[src/rtl/z80_bus_sampler.sv]
// Z80 bus front end: synchronizes the active-low strobes, qualifies each bus
// cycle for FILT clocks and queues one {type, addr, data} event per cycle.
module z80_bus_sampler #(
  parameter int SYNC_STAGES = 2,
  parameter int FILT        = 2,
  parameter int DEPTH       = 4
) (
  input  logic        clk,
  input  logic        reset,
  input  logic        mreq,
  input  logic        iorq,
  input  logic        rd,
  input  logic        wr,
  input  logic [15:0] A,
  input  logic [7:0]  D,
  output logic        ev_valid,
  input  logic        ev_ready,
  output logic [1:0]  ev_type,
  output logic [15:0] ev_addr,
  output logic [7:0]  ev_data,
  output logic        overflow,
  output logic [7:0]  drop_cnt,
  output logic        busy
);

  // state   | meaning
  // RELEASE | after reset, wait for mreq and iorq both high
  // IDLE    | bus quiet, watching for a classification
  // QUAL    | classification seen, counting to FILT
  // ACTIVE  | event pushed, wait for strobes to release
  typedef enum logic [1:0] {S_RELEASE, S_IDLE, S_QUAL, S_ACTIVE} state_t;

  localparam int CW = (FILT < 2) ? 1 : $clog2(FILT + 1);
  localparam int AW = $clog2(DEPTH);
  localparam logic [AW:0] PTR_ONE = {{AW{1'b0}}, 1'b1};

  logic [SYNC_STAGES-1:0] r_mreq_sync;
  logic [SYNC_STAGES-1:0] r_iorq_sync;
  logic [SYNC_STAGES-1:0] r_rd_sync;
  logic [SYNC_STAGES-1:0] r_wr_sync;

  logic       w_mreq_s;
  logic       w_iorq_s;
  logic       w_rd_s;
  logic       w_wr_s;
  logic       w_bus_idle;
  logic       w_cls_none;
  logic [1:0] w_cls;

  state_t        r_state;
  logic [CW-1:0] r_cnt;
  logic [1:0]    r_cls;
  logic          r_busy;
  logic          w_push;

  logic [AW:0]   r_wr_ptr;
  logic [AW:0]   r_rd_ptr;
  logic [AW:0]   w_rd_nxt;
  logic [25:0]   r_mem [DEPTH];
  logic [25:0]   r_head;
  logic [25:0]   w_word;
  logic          w_empty;
  logic          w_full;
  logic          w_pop;
  logic          w_push_ok;
  logic          w_drop;
  logic          r_overflow;
  logic [7:0]    r_drop_cnt;

  // Synchronizers keep sampling through reset so RELEASE sees the true bus.
  always_ff @(posedge clk) begin
    r_mreq_sync <= {r_mreq_sync[SYNC_STAGES-2:0], mreq};
    r_iorq_sync <= {r_iorq_sync[SYNC_STAGES-2:0], iorq};
    r_rd_sync   <= {r_rd_sync[SYNC_STAGES-2:0], rd};
    r_wr_sync   <= {r_wr_sync[SYNC_STAGES-2:0], wr};
  end

  assign w_mreq_s   = r_mreq_sync[SYNC_STAGES-1];
  assign w_iorq_s   = r_iorq_sync[SYNC_STAGES-1];
  assign w_rd_s     = r_rd_sync[SYNC_STAGES-1];
  assign w_wr_s     = r_wr_sync[SYNC_STAGES-1];
  assign w_bus_idle = w_mreq_s & w_iorq_s;

  always_comb begin
    w_cls_none = 1'b1;
    w_cls      = 2'b00;
    if (!w_mreq_s && w_iorq_s) begin
      if (!w_rd_s && w_wr_s) begin
        w_cls_none = 1'b0;
        w_cls      = 2'b00;
      end else if (w_rd_s && !w_wr_s) begin
        w_cls_none = 1'b0;
        w_cls      = 2'b01;
      end
    end else if (w_mreq_s && !w_iorq_s) begin
      if (!w_rd_s && w_wr_s) begin
        w_cls_none = 1'b0;
        w_cls      = 2'b10;
      end else if (w_rd_s && !w_wr_s) begin
        w_cls_none = 1'b0;
        w_cls      = 2'b11;
      end
    end
  end

  always_comb begin
    w_push = 1'b0;
    case (r_state)
      S_IDLE:  w_push = !w_cls_none && (FILT == 1);
      S_QUAL:  w_push = !w_cls_none && (w_cls == r_cls) &&
                        ((r_cnt + CW'(1)) == CW'(FILT));
      default: w_push = 1'b0;
    endcase
  end

  always_ff @(posedge clk) begin
    if (reset) begin
      r_state <= S_RELEASE;
      r_cnt   <= '0;
      r_cls   <= 2'b00;
      r_busy  <= 1'b1;
    end else begin
      case (r_state)
        S_RELEASE: begin
          if (w_bus_idle) begin
            r_state <= S_IDLE;
            r_busy  <= 1'b0;
          end
        end
        S_IDLE: begin
          if (!w_cls_none) begin
            r_cls   <= w_cls;
            r_cnt   <= CW'(1);
            r_busy  <= 1'b1;
            r_state <= (FILT == 1) ? S_ACTIVE : S_QUAL;
          end
        end
        S_QUAL: begin
          if (w_cls_none || (w_cls != r_cls)) begin
            r_state <= S_IDLE;
            r_busy  <= 1'b0;
          end else if (w_push) begin
            r_state <= S_ACTIVE;
          end else begin
            r_cnt <= r_cnt + CW'(1);
          end
        end
        S_ACTIVE: begin
          if (w_bus_idle) begin
            r_state <= S_IDLE;
            r_busy  <= 1'b0;
          end
        end
        default: begin
          r_state <= S_RELEASE;
          r_busy  <= 1'b1;
        end
      endcase
    end
  end

  assign w_word    = {w_cls, A, D};
  assign w_empty   = (r_wr_ptr == r_rd_ptr);
  assign w_full    = (r_wr_ptr[AW] != r_rd_ptr[AW]) &&
                     (r_wr_ptr[AW-1:0] == r_rd_ptr[AW-1:0]);
  assign w_pop     = !w_empty && ev_ready;
  assign w_push_ok = w_push && (!w_full || w_pop);
  assign w_drop    = w_push && w_full && !w_pop;
  assign w_rd_nxt  = r_rd_ptr + {{AW{1'b0}}, w_pop};

  always_ff @(posedge clk) begin
    if (w_push_ok) begin
      r_mem[r_wr_ptr[AW-1:0]] <= w_word;
    end
  end

  // Head register: fall-through on push into an empty queue, else next entry.
  always_ff @(posedge clk) begin
    if (reset) begin
      r_wr_ptr   <= '0;
      r_rd_ptr   <= '0;
      r_head     <= '0;
      r_overflow <= 1'b0;
      r_drop_cnt <= 8'd0;
    end else begin
      if (w_push_ok) begin
        r_wr_ptr <= r_wr_ptr + PTR_ONE;
      end
      r_rd_ptr <= w_rd_nxt;
      if (w_push_ok && (w_rd_nxt == r_wr_ptr)) begin
        r_head <= w_word;
      end else if (w_rd_nxt != r_wr_ptr) begin
        r_head <= r_mem[w_rd_nxt[AW-1:0]];
      end
      if (w_drop) begin
        r_overflow <= 1'b1;
        if (r_drop_cnt != 8'hFF) begin
          r_drop_cnt <= r_drop_cnt + 8'd1;
        end
      end
    end
  end

  assign ev_valid = !w_empty;
  assign ev_type  = r_head[25:24];
  assign ev_addr  = r_head[23:8];
  assign ev_data  = r_head[7:0];
  assign overflow = r_overflow;
  assign drop_cnt = r_drop_cnt;
  assign busy     = r_busy;

endmodule

[config.mk]
export PLATFORM = ihp-sg13g2
export DESIGN_NAME = z80_bus_sampler
export DESIGN_NICKNAME = d
export VERILOG_FILES = /design/src/rtl/z80_bus_sampler.sv
export SDC_FILE = /design/constraint.sdc
export NUM_CORES = 1
export LEC_CHECK = 0
export BUFFER_PORTS_ARGS = -buffer_cell sg13g2_buf_2
export CAP_MARGIN = 5
export CORE_MARGIN = 20
export CORE_UTILIZATION = 60
export DETAILED_ROUTE_END_ITERATION = 6
export GPL_ROUTABILITY_DRIVEN = 0
export PLACE_DENSITY = 0.9
export SKIP_CTS_REPAIR_TIMING = 1
export SLEW_MARGIN = 5
export SYNTH_ARGS = -nofsm -noshare
export SYNTH_HDL_FRONTEND = slang
export SYNTH_SLANG_ARGS = --single-unit
[constraint.sdc]
create_clock -name clk -period 1.54 [get_ports clk]
set_input_delay 0.154 -clock clk [delete_from_list [all_inputs] [get_ports clk]]
set_output_delay 0.154 -clock clk [all_outputs]
set_load 0.01 [all_outputs]
[ihp-sg13g2_excerpts/config.mk]
# Excerpt of ihp-sg13g2/config.mk
# The design's config.mk overrides what is set with ?=.
export DONT_USE_CELLS += \
sg13g2_lgcp_1 \
sg13g2_sighold \
sg13g2_slgcp_1 \
sg13g2_dfrbp_2
export IO_PLACER_V ?= Metal2
export IO_PLACER_H ?= Metal3
export MIN_ROUTING_LAYER    ?= Metal2
export MAX_ROUTING_LAYER    ?= Metal5
[ihp-sg13g2_excerpts/tech.lef]
# Excerpt of ihp-sg13g2/lef/sg13g2_tech.lef
LAYER Metal2
  TYPE ROUTING ;
  DIRECTION VERTICAL ;
  PITCH 0.48 ;
  WIDTH 0.20 ;
END Metal2
LAYER Metal3
  TYPE ROUTING ;
  DIRECTION HORIZONTAL ;
  PITCH 0.42 ;
  WIDTH 0.20 ;
END Metal3
LAYER Metal4
  TYPE ROUTING ;
  DIRECTION VERTICAL ;
  PITCH 0.48 ;
  WIDTH 0.20 ;
END Metal4
LAYER Metal5
  TYPE ROUTING ;
  DIRECTION HORIZONTAL ;
  PITCH 0.42 ;
  WIDTH 0.20 ;
END Metal5
# Excerpt of ihp-sg13g2/lef/sg13g2_stdcell.lef
SITE CoreSite
  CLASS CORE ;
  SIZE 0.48 BY 3.78 ;
END CoreSite
[ihp-sg13g2_excerpts/setRC.tcl]
# Excerpt of ihp-sg13g2/setRC.tcl
# kohm/um and pF/um, for estimates until the routed wires are extracted.
set_layer_rc -layer Metal2 -resistance 2.53519E-03 -capacitance 1.69121E-04
set_layer_rc -layer Metal3 -resistance 1.54329E-03 -capacitance 1.82832E-04
set_layer_rc -layer Metal4 -resistance 6.31424E-04 -capacitance 1.66454E-04
set_layer_rc -layer Metal5 -resistance 6.84051E-04 -capacitance 8.57431E-05
set_wire_rc -signal -resistance 2.07259E-03 -capacitance 1.73072E-04
set_wire_rc -clock -resistance 2.48603E-03 -capacitance 1.44812E-04
[ihp-sg13g2_excerpts/cells.lib]
/* Parts of the Liberty data used for synthesis and timing (excerpt, values as in the source).
   Cells: for some kinds of gate, the type with the most instances after synthesis of the first run.
   Some cells of the worst setup path after layout of the first run are included. Some of that
   path's arcs have their delay table, in full. Of an arc's conditions, only those that set its
   delay on the path are kept. Further tables are examples, with their first few index points only.
   Other cells, attributes and tables are omitted. */
/* ihp-sg13g2/lib/sg13g2_stdcell_typ_1p20V_25C.lib */
library (sg13g2_stdcell_typ_1p20V_25C) {
  delay_model : table_lookup;
  capacitive_load_unit (1,pf);
  leakage_power_unit : "1pW";
  time_unit : "1ns";
  voltage_unit : "1V";
  nom_temperature : 25;
  nom_voltage : 1.2;
  operating_conditions (sg13g2_stdcell_typ_1p20V_25C) {
    process : 1;
    temperature : 25;
    voltage : 1.2;
  }
  lu_table_template (TIMING_DELAY_7x7ds1) {
    variable_1 : input_net_transition;
    variable_2 : total_output_net_capacitance;
  }
  power_lut_template (passive_POWER_7x1ds1) {
    variable_1 : input_transition_time;
  }
  cell (sg13g2_a21oi_1) {
    area : 9.072;
    cell_leakage_power : 114.477;
    pin (Y) {
      direction : "output";
      function : "!((A1*A2)+B1)";
    }
    pin (A1) {
      direction : "input";
      capacitance : 0.00301392;
    }
    pin (A2) {
      direction : "input";
      capacitance : 0.00304949;
    }
    pin (B1) {
      direction : "input";
      capacitance : 0.00287829;
    }
  }
  cell (sg13g2_buf_2) {
    area : 9.072;
    pin (X) {
      direction : "output";
      function : "A";
      timing () {
        related_pin : "A";
        timing_sense : positive_unate;
        timing_type : combinational;
        cell_rise (TIMING_DELAY_7x7ds1) {
          index_1 ("0.0186, 0.0966, 0.174, 0.3294, 0.6408, 1.263, 2.5074");
          index_2 ("0.001, 0.0468, 0.078, 0.1296, 0.216, 0.36, 0.6");
          values ( \
            "0.0560683, 0.126202, 0.169967, 0.241918, 0.362315, 0.562233, 0.895548", \
            "0.0935084, 0.164723, 0.20844, 0.280341, 0.400506, 0.601202, 0.934418", \
            "0.117733, 0.190429, 0.234213, 0.306203, 0.42641, 0.626761, 0.960431", \
            "0.152792, 0.229717, 0.272788, 0.344359, 0.46425, 0.664215, 0.997503", \
            "0.200937, 0.287749, 0.330368, 0.401223, 0.520785, 0.719891, 1.05289", \
            "0.26609, 0.368462, 0.411913, 0.48229, 0.601108, 0.800279, 1.13212", \
            "0.354724, 0.48041, 0.528316, 0.600564, 0.719995, 0.917843, 1.24889" \
          );
        }
      }
    }
    pin (A) {
      direction : "input";
      capacitance : 0.00261926;
    }
  }
  cell (sg13g2_dfrbpq_1) {
    area : 48.9888;
    cell_leakage_power : 510.516;
    pin (Q) {
      direction : "output";
      function : "IQ";
    }
    pin (CLK) {
      direction : "input";
      capacitance : 0.00276968;
      internal_power () {
        rise_power (passive_POWER_7x1ds1) {
          index_1 ("0.0186, 0.0966");
          values ( \
            "0.0110468, 0.0106605" \
          );
        }
      }
    }
    pin (D) {
      direction : "input";
      capacitance : 0.00141962;
    }
    pin (RESET_B) {
      direction : "input";
      capacitance : 0.00508666;
    }
    ff (IQ,IQN) {
      clear : "RESET_B'";
      clocked_on : "CLK";
      next_state : "D";
    }
  }
  cell (sg13g2_mux2_1) {
    area : 18.144;
    cell_leakage_power : 246.339;
    pin (X) {
      direction : "output";
      function : "(!S*A0)+(S*A1)";
      timing () {
        related_pin : "S";
        timing_sense : negative_unate;
        timing_type : combinational;
        when : "(A0 * !A1)";
        cell_rise (TIMING_DELAY_7x7ds1) {
          index_1 ("0.0186, 0.0966, 0.174, 0.3294, 0.6408, 1.263, 2.5074");
          index_2 ("0.001, 0.0234, 0.039, 0.0648, 0.108, 0.18, 0.3");
          values ( \
            "0.115562, 0.184804, 0.228487, 0.300162, 0.420002, 0.619189, 0.950864", \
            "0.148863, 0.218209, 0.261906, 0.333675, 0.453421, 0.652689, 0.984593", \
            "0.169573, 0.238893, 0.282511, 0.354227, 0.473924, 0.673092, 1.00505", \
            "0.198968, 0.268352, 0.312032, 0.383808, 0.503451, 0.702602, 1.03451", \
            "0.239616, 0.309238, 0.352924, 0.424786, 0.544443, 0.743686, 1.07545", \
            "0.291374, 0.361519, 0.405289, 0.477068, 0.596893, 0.796155, 1.12786", \
            "0.354329, 0.426147, 0.46997, 0.541779, 0.661602, 0.861093, 1.19323" \
          );
        }
      }
    }
    pin (A0) {
      direction : "input";
      capacitance : 0.00278055;
    }
    pin (A1) {
      direction : "input";
      capacitance : 0.00288461;
    }
    pin (S) {
      direction : "input";
      capacitance : 0.00505031;
    }
  }
  cell (sg13g2_nand4_1) {
    area : 10.8864;
    pin (Y) {
      direction : "output";
      function : "!(A*B*C*D)";
      timing () {
        related_pin : "D";
        timing_sense : negative_unate;
        timing_type : combinational;
        cell_fall (TIMING_DELAY_7x7ds1) {
          index_1 ("0.0186, 0.0966, 0.174, 0.3294, 0.6408, 1.263, 2.5074");
          index_2 ("0.001, 0.0234, 0.039, 0.0648, 0.108, 0.18, 0.3");
          values ( \
            "0.0829563, 0.26089, 0.383439, 0.585524, 0.924268, 1.4886, 2.429", \
            "0.108794, 0.289985, 0.412895, 0.615797, 0.954387, 1.51909, 2.45905", \
            "0.1265, 0.313436, 0.436884, 0.639755, 0.978807, 1.54337, 2.48389", \
            "0.15249, 0.354015, 0.480567, 0.684932, 1.02435, 1.58912, 2.53059", \
            "0.187634, 0.422377, 0.557601, 0.77073, 1.11463, 1.68012, 2.62139", \
            "0.228723, 0.531543, 0.685669, 0.918641, 1.28188, 1.86062, 2.80524", \
            "0.284925, 0.693449, 0.885356, 1.15815, 1.56272, 2.18255, 3.1595" \
          );
        }
      }
    }
    pin (A) {
      direction : "input";
      capacitance : 0.00287103;
    }
    pin (B) {
      direction : "input";
      capacitance : 0.00301034;
    }
    pin (C) {
      direction : "input";
      capacitance : 0.00302907;
    }
    pin (D) {
      direction : "input";
      capacitance : 0.00299934;
    }
  }
  cell (sg13g2_nor2b_1) {
    area : 9.072;
    cell_leakage_power : 130.258;
    pin (Y) {
      direction : "output";
      function : "!(A+!B_N)";
    }
    pin (A) {
      direction : "input";
      capacitance : 0.00292348;
    }
    pin (B_N) {
      direction : "input";
      capacitance : 0.00226593;
    }
  }
}
======== Cells and area after synthesis of the first run, for the excerpt's cell types ========
cells by type
  library cell                   number  total area (µm²)
  mux2_1                         187     3392.9
  dfrbpq_1                       160     7838.2
  a21oi_1                        36      326.6
  nor2b_1                        36      326.6
  buf_2                          12      108.9
  nand4_1                        4       43.5
  types not in the excerpt (27)  283     3429.2
  total                          718     15465.9

======== Slew, load and delay along the final worst setup path of the first run ========
Loads are pin plus wire capacitance. Wire resistance can move a delay away from a plain table lookup.
launch
  path kind ............................... register to register
  clock arrival at the launching flip-flop .. 0.3697 ns
arc by arc
  library cell  timing arc  transitions  wire delay to the input (ns)  input transition (ns)  fanout  load capacitance (pF)  cell delay (ns)  arrival at the output (ns)
  dfrbpq_2      CLK->Q      rise->rise   0.0000                        0.0278                 6       0.0245                 0.2085           0.5782
  xnor2_1       A->Y        rise->rise   0.0004                        0.0613                 2       0.0082                 0.1130           0.6916
  buf_2         A->X        rise->rise   0.0001                        0.0980                 3       0.0118                 0.1108           0.8024
  buf_1         A->X        rise->rise   0.0002                        0.0376                 1       0.0061                 0.0728           0.8753
  and4_1        B->X        rise->rise   0.0001                        0.0345                 1       0.0057                 0.1511           1.0265
  and4_2        C->X        rise->rise   0.0001                        0.0486                 4       0.0241                 0.2248           1.2514
  and2_2        B->X        rise->rise   0.0006                        0.0817                 6       0.0294                 0.1619           1.4139
  nand4_1       D->Y        rise->fall   0.0004                        0.0755                 1       0.0056                 0.1390           1.5532
  mux2_1        S->X        fall->rise   0.0000                        0.1120                 1       0.0016                 0.1550           1.7082
end of the path
  data arrival time ....................... 1.7082 ns
  data required time ...................... 1.7885 ns
  setup slack ............................. 0.0803 ns

==> impl_metrics.csv, run 1 <==
group,metric,value,unit
outcome,run_status,"finished, violations left",
outcome,violations,"max-fanout violations",
logic_synthesis,synth_top_area_share,50.7,%
placed_design,dp_hpwl,19700,um
global_route,grt_antenna_before_repair,0,
global_route,grt_pass1_vias,6371,
floorplan,initial_utilization,62.2,%
pwr,ir_drop,0.00627,V
clock_tree,cts.path.max_buffers,3,
floorplan,core,24800,sq um
sta,setup_violations,0,
clock_tree,cts_root_buf,"buf_8",
worst_setup_path,cp_data_arrival_time,1710,ps
pwr,power_per_cell_area,566,nW/um^2
clock_tree,cts_tree,"built",
clock_tree,cts_sinks,160,
pwr,p_leak,513,nW
logic_synthesis,avgSynthCellArea,21.5,sq um
clock_tree,path_clk_slew,30,ps
logic_synthesis,yosysTopAreaCell,"dfrbpq_1",
drt,first_pass_iters,4,
sta,drv_slew,0,
cells_and_area,nets,1087,
worst_setup_path,worstPathMaxFanout,6,
global_route,grt_overflow,0,
sta,fin_crit,1460,ps
sta,slew_headroom,85.2,%
sta,fmaxAchievable,685,MHz
placed_design,pre_cts_ws,-53.4,ps
cells_and_area,drive_gt1_share,19.6,%
logic_synthesis,synthTopCellsByArea,"dfrbpq_1 51%, mux2_1 22%, nor4_2 2.7%, a21o_1 2.5%, and3_1 2.1%",
hold_path,worstHoldPathType,"in2reg",
cells_and_area,antenna_cells,0,
worst_setup_path,worstSetupEndpointType,"flip-flop",
sta,finalWorstSetupSlack,80.3,ps
logic_synthesis,ys_warn_count,1,
sta,skew,9.09,ps
global_route,track_usage,9.08,%
logic_synthesis,synthFlopType,"dfrbpq_1",
floorplan,io_pins,68,
floorplan,die_area,40200,sq um
drt,wire_per_inst,26.1,um
clock_tree,insertion_delay,370,ps
sta,fin_hold_ws,19.3,ps
cells_and_area,final_core_util,77.1,%
clock_tree,cts_buffers,49,
sta,hold_viol,0,
drt,first_iter_violations,289,
floorplan,taps,0,
drt,drc,0,
sta,tightest_slew,370,ps
floorplan,rows,41,
sta,period_share,94.8,%
sta,drv_fanout,1,
placed_design,port_buffers,67,
drt,vias,6123,
logic_synthesis,ys_seq_area_share,50.7,%
worst_setup_path,cp.required,1790,ps
clock_tree,cts.htree.levels,5,
cells_and_area,synthToLayoutAreaGrowth,23.9,%
floorplan,fp.dieH,201,um
floorplan,die_w,201,um
drt,viasPerCell,5.81,
run,max-cap-violations,0,
logic_synthesis,ys_seq_elements,160,
drt,totalWireLength,27500,um
global_route,grt_pass1_wl,42300,um
worst_setup_path,critPathLaunchType,"flip-flop",
logic_synthesis,ys_types,33,
drt,ant_nets,0,
worst_setup_path,crit_type,"reg2reg",
global_route,grt_start_max_net_pins,17,
logic_synthesis,synthCells,718,
logic_synthesis,syn_area,15500,sq um
## cell families (layout without fill, tap and decap cells)
| family | count (synthesis) | in the layout | synth area share, % |
|---|---|---|---|
| flip-flops | 160 | 160 | 50.7 |
| other | 1 | 160 | 0.0469 |
| AND/OR/NAND/NOR | 213 | 213 | 14.9 |
| buffers and inverters | 69 | 246 | 6.16 |
| multiplexers | 187 | 187 | 21.9 |
| AO/OA/AOI/OAI | 79 | 79 | 5.38 |
| XOR/XNOR | 9 | 9 | 0.845 |
## state kept, by name (all words and copies together) (netlist names), 3 cells and up
signal    cells
r_mem       104
r_head       26
drop_cnt      8
r_rd_ptr      3
r_wr_ptr      3
## power by group
group	total [mW]	switching [mW]	internal, mW
registers	5.71	0.0215	5.69
logic	0.716	0.420	0.296
clock network	4.43	1.35	3.08
## metal layers
layer / wire (um) / share of wire, % / global-route usage [%] / vias to the layer above
Metal1: - / - / - / 3204
Metal3: 11100 / 41 / 13.8 / 121
Metal4: 585 / 2.1 / 0.0333 / 11
Metal5: 68 / 0.25 / 0 / -
Metal2: 15700 / 57 / 23.5 / 2787
## Yosys cell counts (12+ instances only)
master and instances:
buf_2 12, buf_1 21, mux2_1 187, nor3_1 28
and3_1 26, nor2b_1 36, nor2_2 19, nor4_2 19
buf_8 13, dfrbpq_1 160, a21o_1 30, a21oi_1 36
nor2_1 31
## through the flow
stage                     instance area (sq um)  std cells  TNS, ps  power (mW)
after floorplan                           16600        877        0        6.25
after global routing                      19200       1054     -678        11.1
after detailed placement                  17200        975     -986        6.39
final                                     19200       1054        0        10.9
after global placement                    17200        975        0        6.37
after CTS                                 18800       1024    -1770        10.8
## critical path, cell delays in order (launching register included)
cell and delay (ps):
dfrbpq_2 210, xnor2_1 110, buf_2 110, buf_1 70, and4_1 150, and4_2 220, and2_2 160, nand4_1 140
mux2_1 150
## path summary, 6_finish.rpt
kind                                from                        to  slack (ps)  cells past startpoint
setup / recovery  r_rd_ptr[1]$_SDFF_PP0_  drop_cnt[3]$_SDFFE_PP0P_          80                      8
setup reg to reg  r_rd_ptr[1]$_SDFF_PP0_  drop_cnt[3]$_SDFFE_PP0P_          80                      8
hold / removal                      D[6]     r_mem[2][6]$_DFFE_PP_          20                      2
hold reg to reg     r_rd_sync[0]$_DFF_P_      r_rd_sync[1]$_DFF_P_         190                      0
## layout make-up
class,instances,area [sq um]
inverter,8,43.5
sequential,160,7850
timing repair buffer,189,1930
multi-input combinational,488,6680
fill,923,5680
tie,160,1160
clock buffer,49,1500
## cells in the final DEF (no fill, tap or decap), types with 12 or more instances in the layout
cell | Yosys | final
buf_1 | 21 | 68
nor4_2 | 19 | 19
buf_8 | 13 | 45
nor2_1 | 31 | 31
nor3_1 | 28 | 28
tiehi | 1 | 160
dfrbpq_1 | 160 | 156
buf_4 | 11 | 14
buf_2 | 12 | 83
a21o_1 | 30 | 30
buf_16 | 4 | 16
dlygate4sd3_1 | 0 | 12
a21oi_1 | 36 | 35
nor2b_1 | 36 | 36
nor2_2 | 19 | 19
mux2_1 | 187 | 187
and3_1 | 26 | 26
Power figures use the tool's default switching activity.
==> inputs of run 2 (changes only) <==
==> constraint.sdc (replaced) <==
create_clock -name clk -period 1.54 [get_ports clk]
set_input_delay 0.308 -clock clk [delete_from_list [all_inputs] [get_ports clk]]
set_output_delay 0.308 -clock clk [all_outputs]
set_load 0.02 [all_outputs]
==> run 2 against run 1 <==
Against the previous run:
- the run still ends with max-fanout violations unresolved
- worst setup slack worse by 7.3 ps
- total power about the same
- fmax down 0.50%
- global-route usage up 0.098 points
- clock-buffer cell count unchanged
- non-clock buffer count down 19
- sequential cell count unchanged
- sequential power about the same
- largest power group unchanged
- highest routed layer unchanged
==> impl_metrics.csv, run 2 (synthesis results as in run 1) <==
group,metric,value,unit
sta,fin_crit,1470,ps
pwr,p_int,9.05,mW
outcome,run_status,"finished, violations left",
pwr,p_sw,1.82,mW
clock_tree,cts.path.max_buffers,3,
sta,fin_setup_tns,0,ps
clock_tree,cts.htree.levels,5,
placed_design,port_buffers,67,
placed_design,pre_cts_ws,1.59,ps
clock_tree,path_clk_slew,20,ps
outcome,violations,"max-fanout violations",
pwr,power_per_cell_area,574,nW/um^2
global_route,track_usage,9.17,%
floorplan,initial_utilization,62.2,%
placed_design,dpl-instance-area,17200,sq um
cells_and_area,most-common-layout-cells,"187 x mux2_1, 160 x tiehi, 159 x dfrbpq_1",
pwr,power_frac_clock,40.9,%
floorplan,die_w,201,um
sta,drv_slew,0,
clock_tree,cts_tree,"built",
sta,hold_viol,0,
floorplan,rows,41,
cells_and_area,fillerInstances,917,
floorplan,core,24800,sq um
worst_setup_path,worstPathMaxFanout,8,
sta,drv_fanout,1,
placed_design,dp.cells,974,
cells_and_area,largest_reg_flops,104,
sta,fmaxAchievable,682,MHz
worst_setup_path,path_cells,"nand2b_2 -> o21ai_1 -> and4_2 -> buf_2 -> buf_4 -> mux2_1 -> a21o_1",
sta,tightest_slew,313,ps
pwr,pwr-share-seq,52.6,%
global_route,grt_start_max_net_pins,17,
drt,wire_per_inst,26.2,um
sta,setup_violations,0,
sta,slew_headroom,87.5,%
cells_and_area,nets,1068,
placed_design,dp_hpwl,19600,um
cells_and_area,fin_area,18900,sq um
floorplan,taps,0,
pwr,p_comb_share,6.5,%
clock_tree,cts_root_buf,"buf_8",
cells_and_area,drive_gt1_share,21.1,%
global_route,grt_pass1_vias,6398,
sta,finalWorstSetupSlack,73.1,ps
cells_and_area,layout_commonest_cell,"mux2_1",
worst_setup_path,crit_type,"reg2reg",
worst_setup_path,critPathTopFamily,"simple AND/OR/NAND/NOR gates",
run,max-cap-violations,0,
worst_setup_path,cpMaxStageDelayCell,"and4_2",
clock_tree,cts_buffers,49,
cells_and_area,antenna_cells,0,
drt,vias,6073,
sta,period_share,95.3,%
worst_setup_path,cp_slowest_stage_delay,280,ps
drt,viasPerCell,5.87,
sta,rsz0062_at_grt,"yes",
worst_setup_path,worstSetupEndpointType,"flip-flop",
drt,first_pass_iters,5,
sta,skew,7.52,ps
hold_path,worstHoldPathType,"in2reg",
pwr,p_leak,527,nW
cells_and_area,synthToLayoutAreaGrowth,22.4,%
worst_setup_path,cp.required,1790,ps
drt,totalWireLength,27100,um
floorplan,io_pins,68,
worst_setup_path,worst-path-buf-inv,2,
drt,ant_nets,0,
worst_setup_path,critPathLaunchType,"flip-flop",
global_route,grt_antenna_before_repair,0,
floorplan,fp.dieH,201,um
worst_setup_path,cp_data_arrival_time,1720,ps
clock_tree,cts_sinks,160,
cells_and_area,final_core_util,76.2,%
global_route,grt_pass1_wl,42700,um
pwr,ir_drop,0.00688,V
clock_tree,insertion_delay,370,ps
global_route,grt_overflow,0,
floorplan,die_area,40200,sq um
drt,drc,0,
cells_and_area,stdcell_count,1035,
drt,first_iter_violations,317,
pwr,power.share.switching,16.7,%
## run 2: worst reg2reg max path: stages, from the launching register on
cell and delay, ps:
dfrbpq_1 170, nand2b_2 120, o21ai_1 210, and4_2 290, buf_2 130, buf_4 140
mux2_1 180, a21o_1 120
## run 2: through the flow
step	power, mW	hold WS [ps]
floorplan	6.26	184
global placement	6.41	188
detailed placement	6.43	187
CTS	10.9	-0.854
global route	11.2	11.9
finish	10.9	39.6
## run 2: power groups by stage
stage,clock network [mW],registers [mW],logic (mW)
2_1_floorplan,0,5.77,0.488
3_3_place_gp,0,5.76,0.654
3_5_place_dp,0,5.76,0.668
4_1_cts,4.48,5.71,0.675
5_1_grt,4.68,5.71,0.772
6_report,4.45,5.71,0.708
## run 2: worst paths after layout
path / startpoint / to / slack, ps / cells past startpoint
min: rd / r_rd_sync[0]$_DFF_P_ / 40 / 1
min reg2reg: r_rd_sync[0]$_DFF_P_ / r_rd_sync[1]$_DFF_P_ / 190 / 0
max: r_mreq_sync[1]$_DFF_P_ / r_head[7]$_SDFFE_PP0P_ / 70 / 7
max reg2reg: r_mreq_sync[1]$_DFF_P_ / r_head[7]$_SDFFE_PP0P_ / 70 / 7
## run 2: area by class of cell
cell class	count	area, sq um	share of cell area (%)
clock buffers	49	1500	7.94
tie cells	160	1160	6.13
flip-flops and latches	160	7840	41.4
inverters	8	43.5	0.230
repair buffers	170	1680	8.87
multi-input cells	488	6710	35.4
## run 2: metal layers
layer / track usage, % / vias up / wire length (um)
Metal5: 0 / - / 34
Metal4: 0 / 2 / 586
Metal3: 13.7 / 103 / 11000
Metal2: 24.2 / 2810 / 15500
Metal1: - / 3158 / -
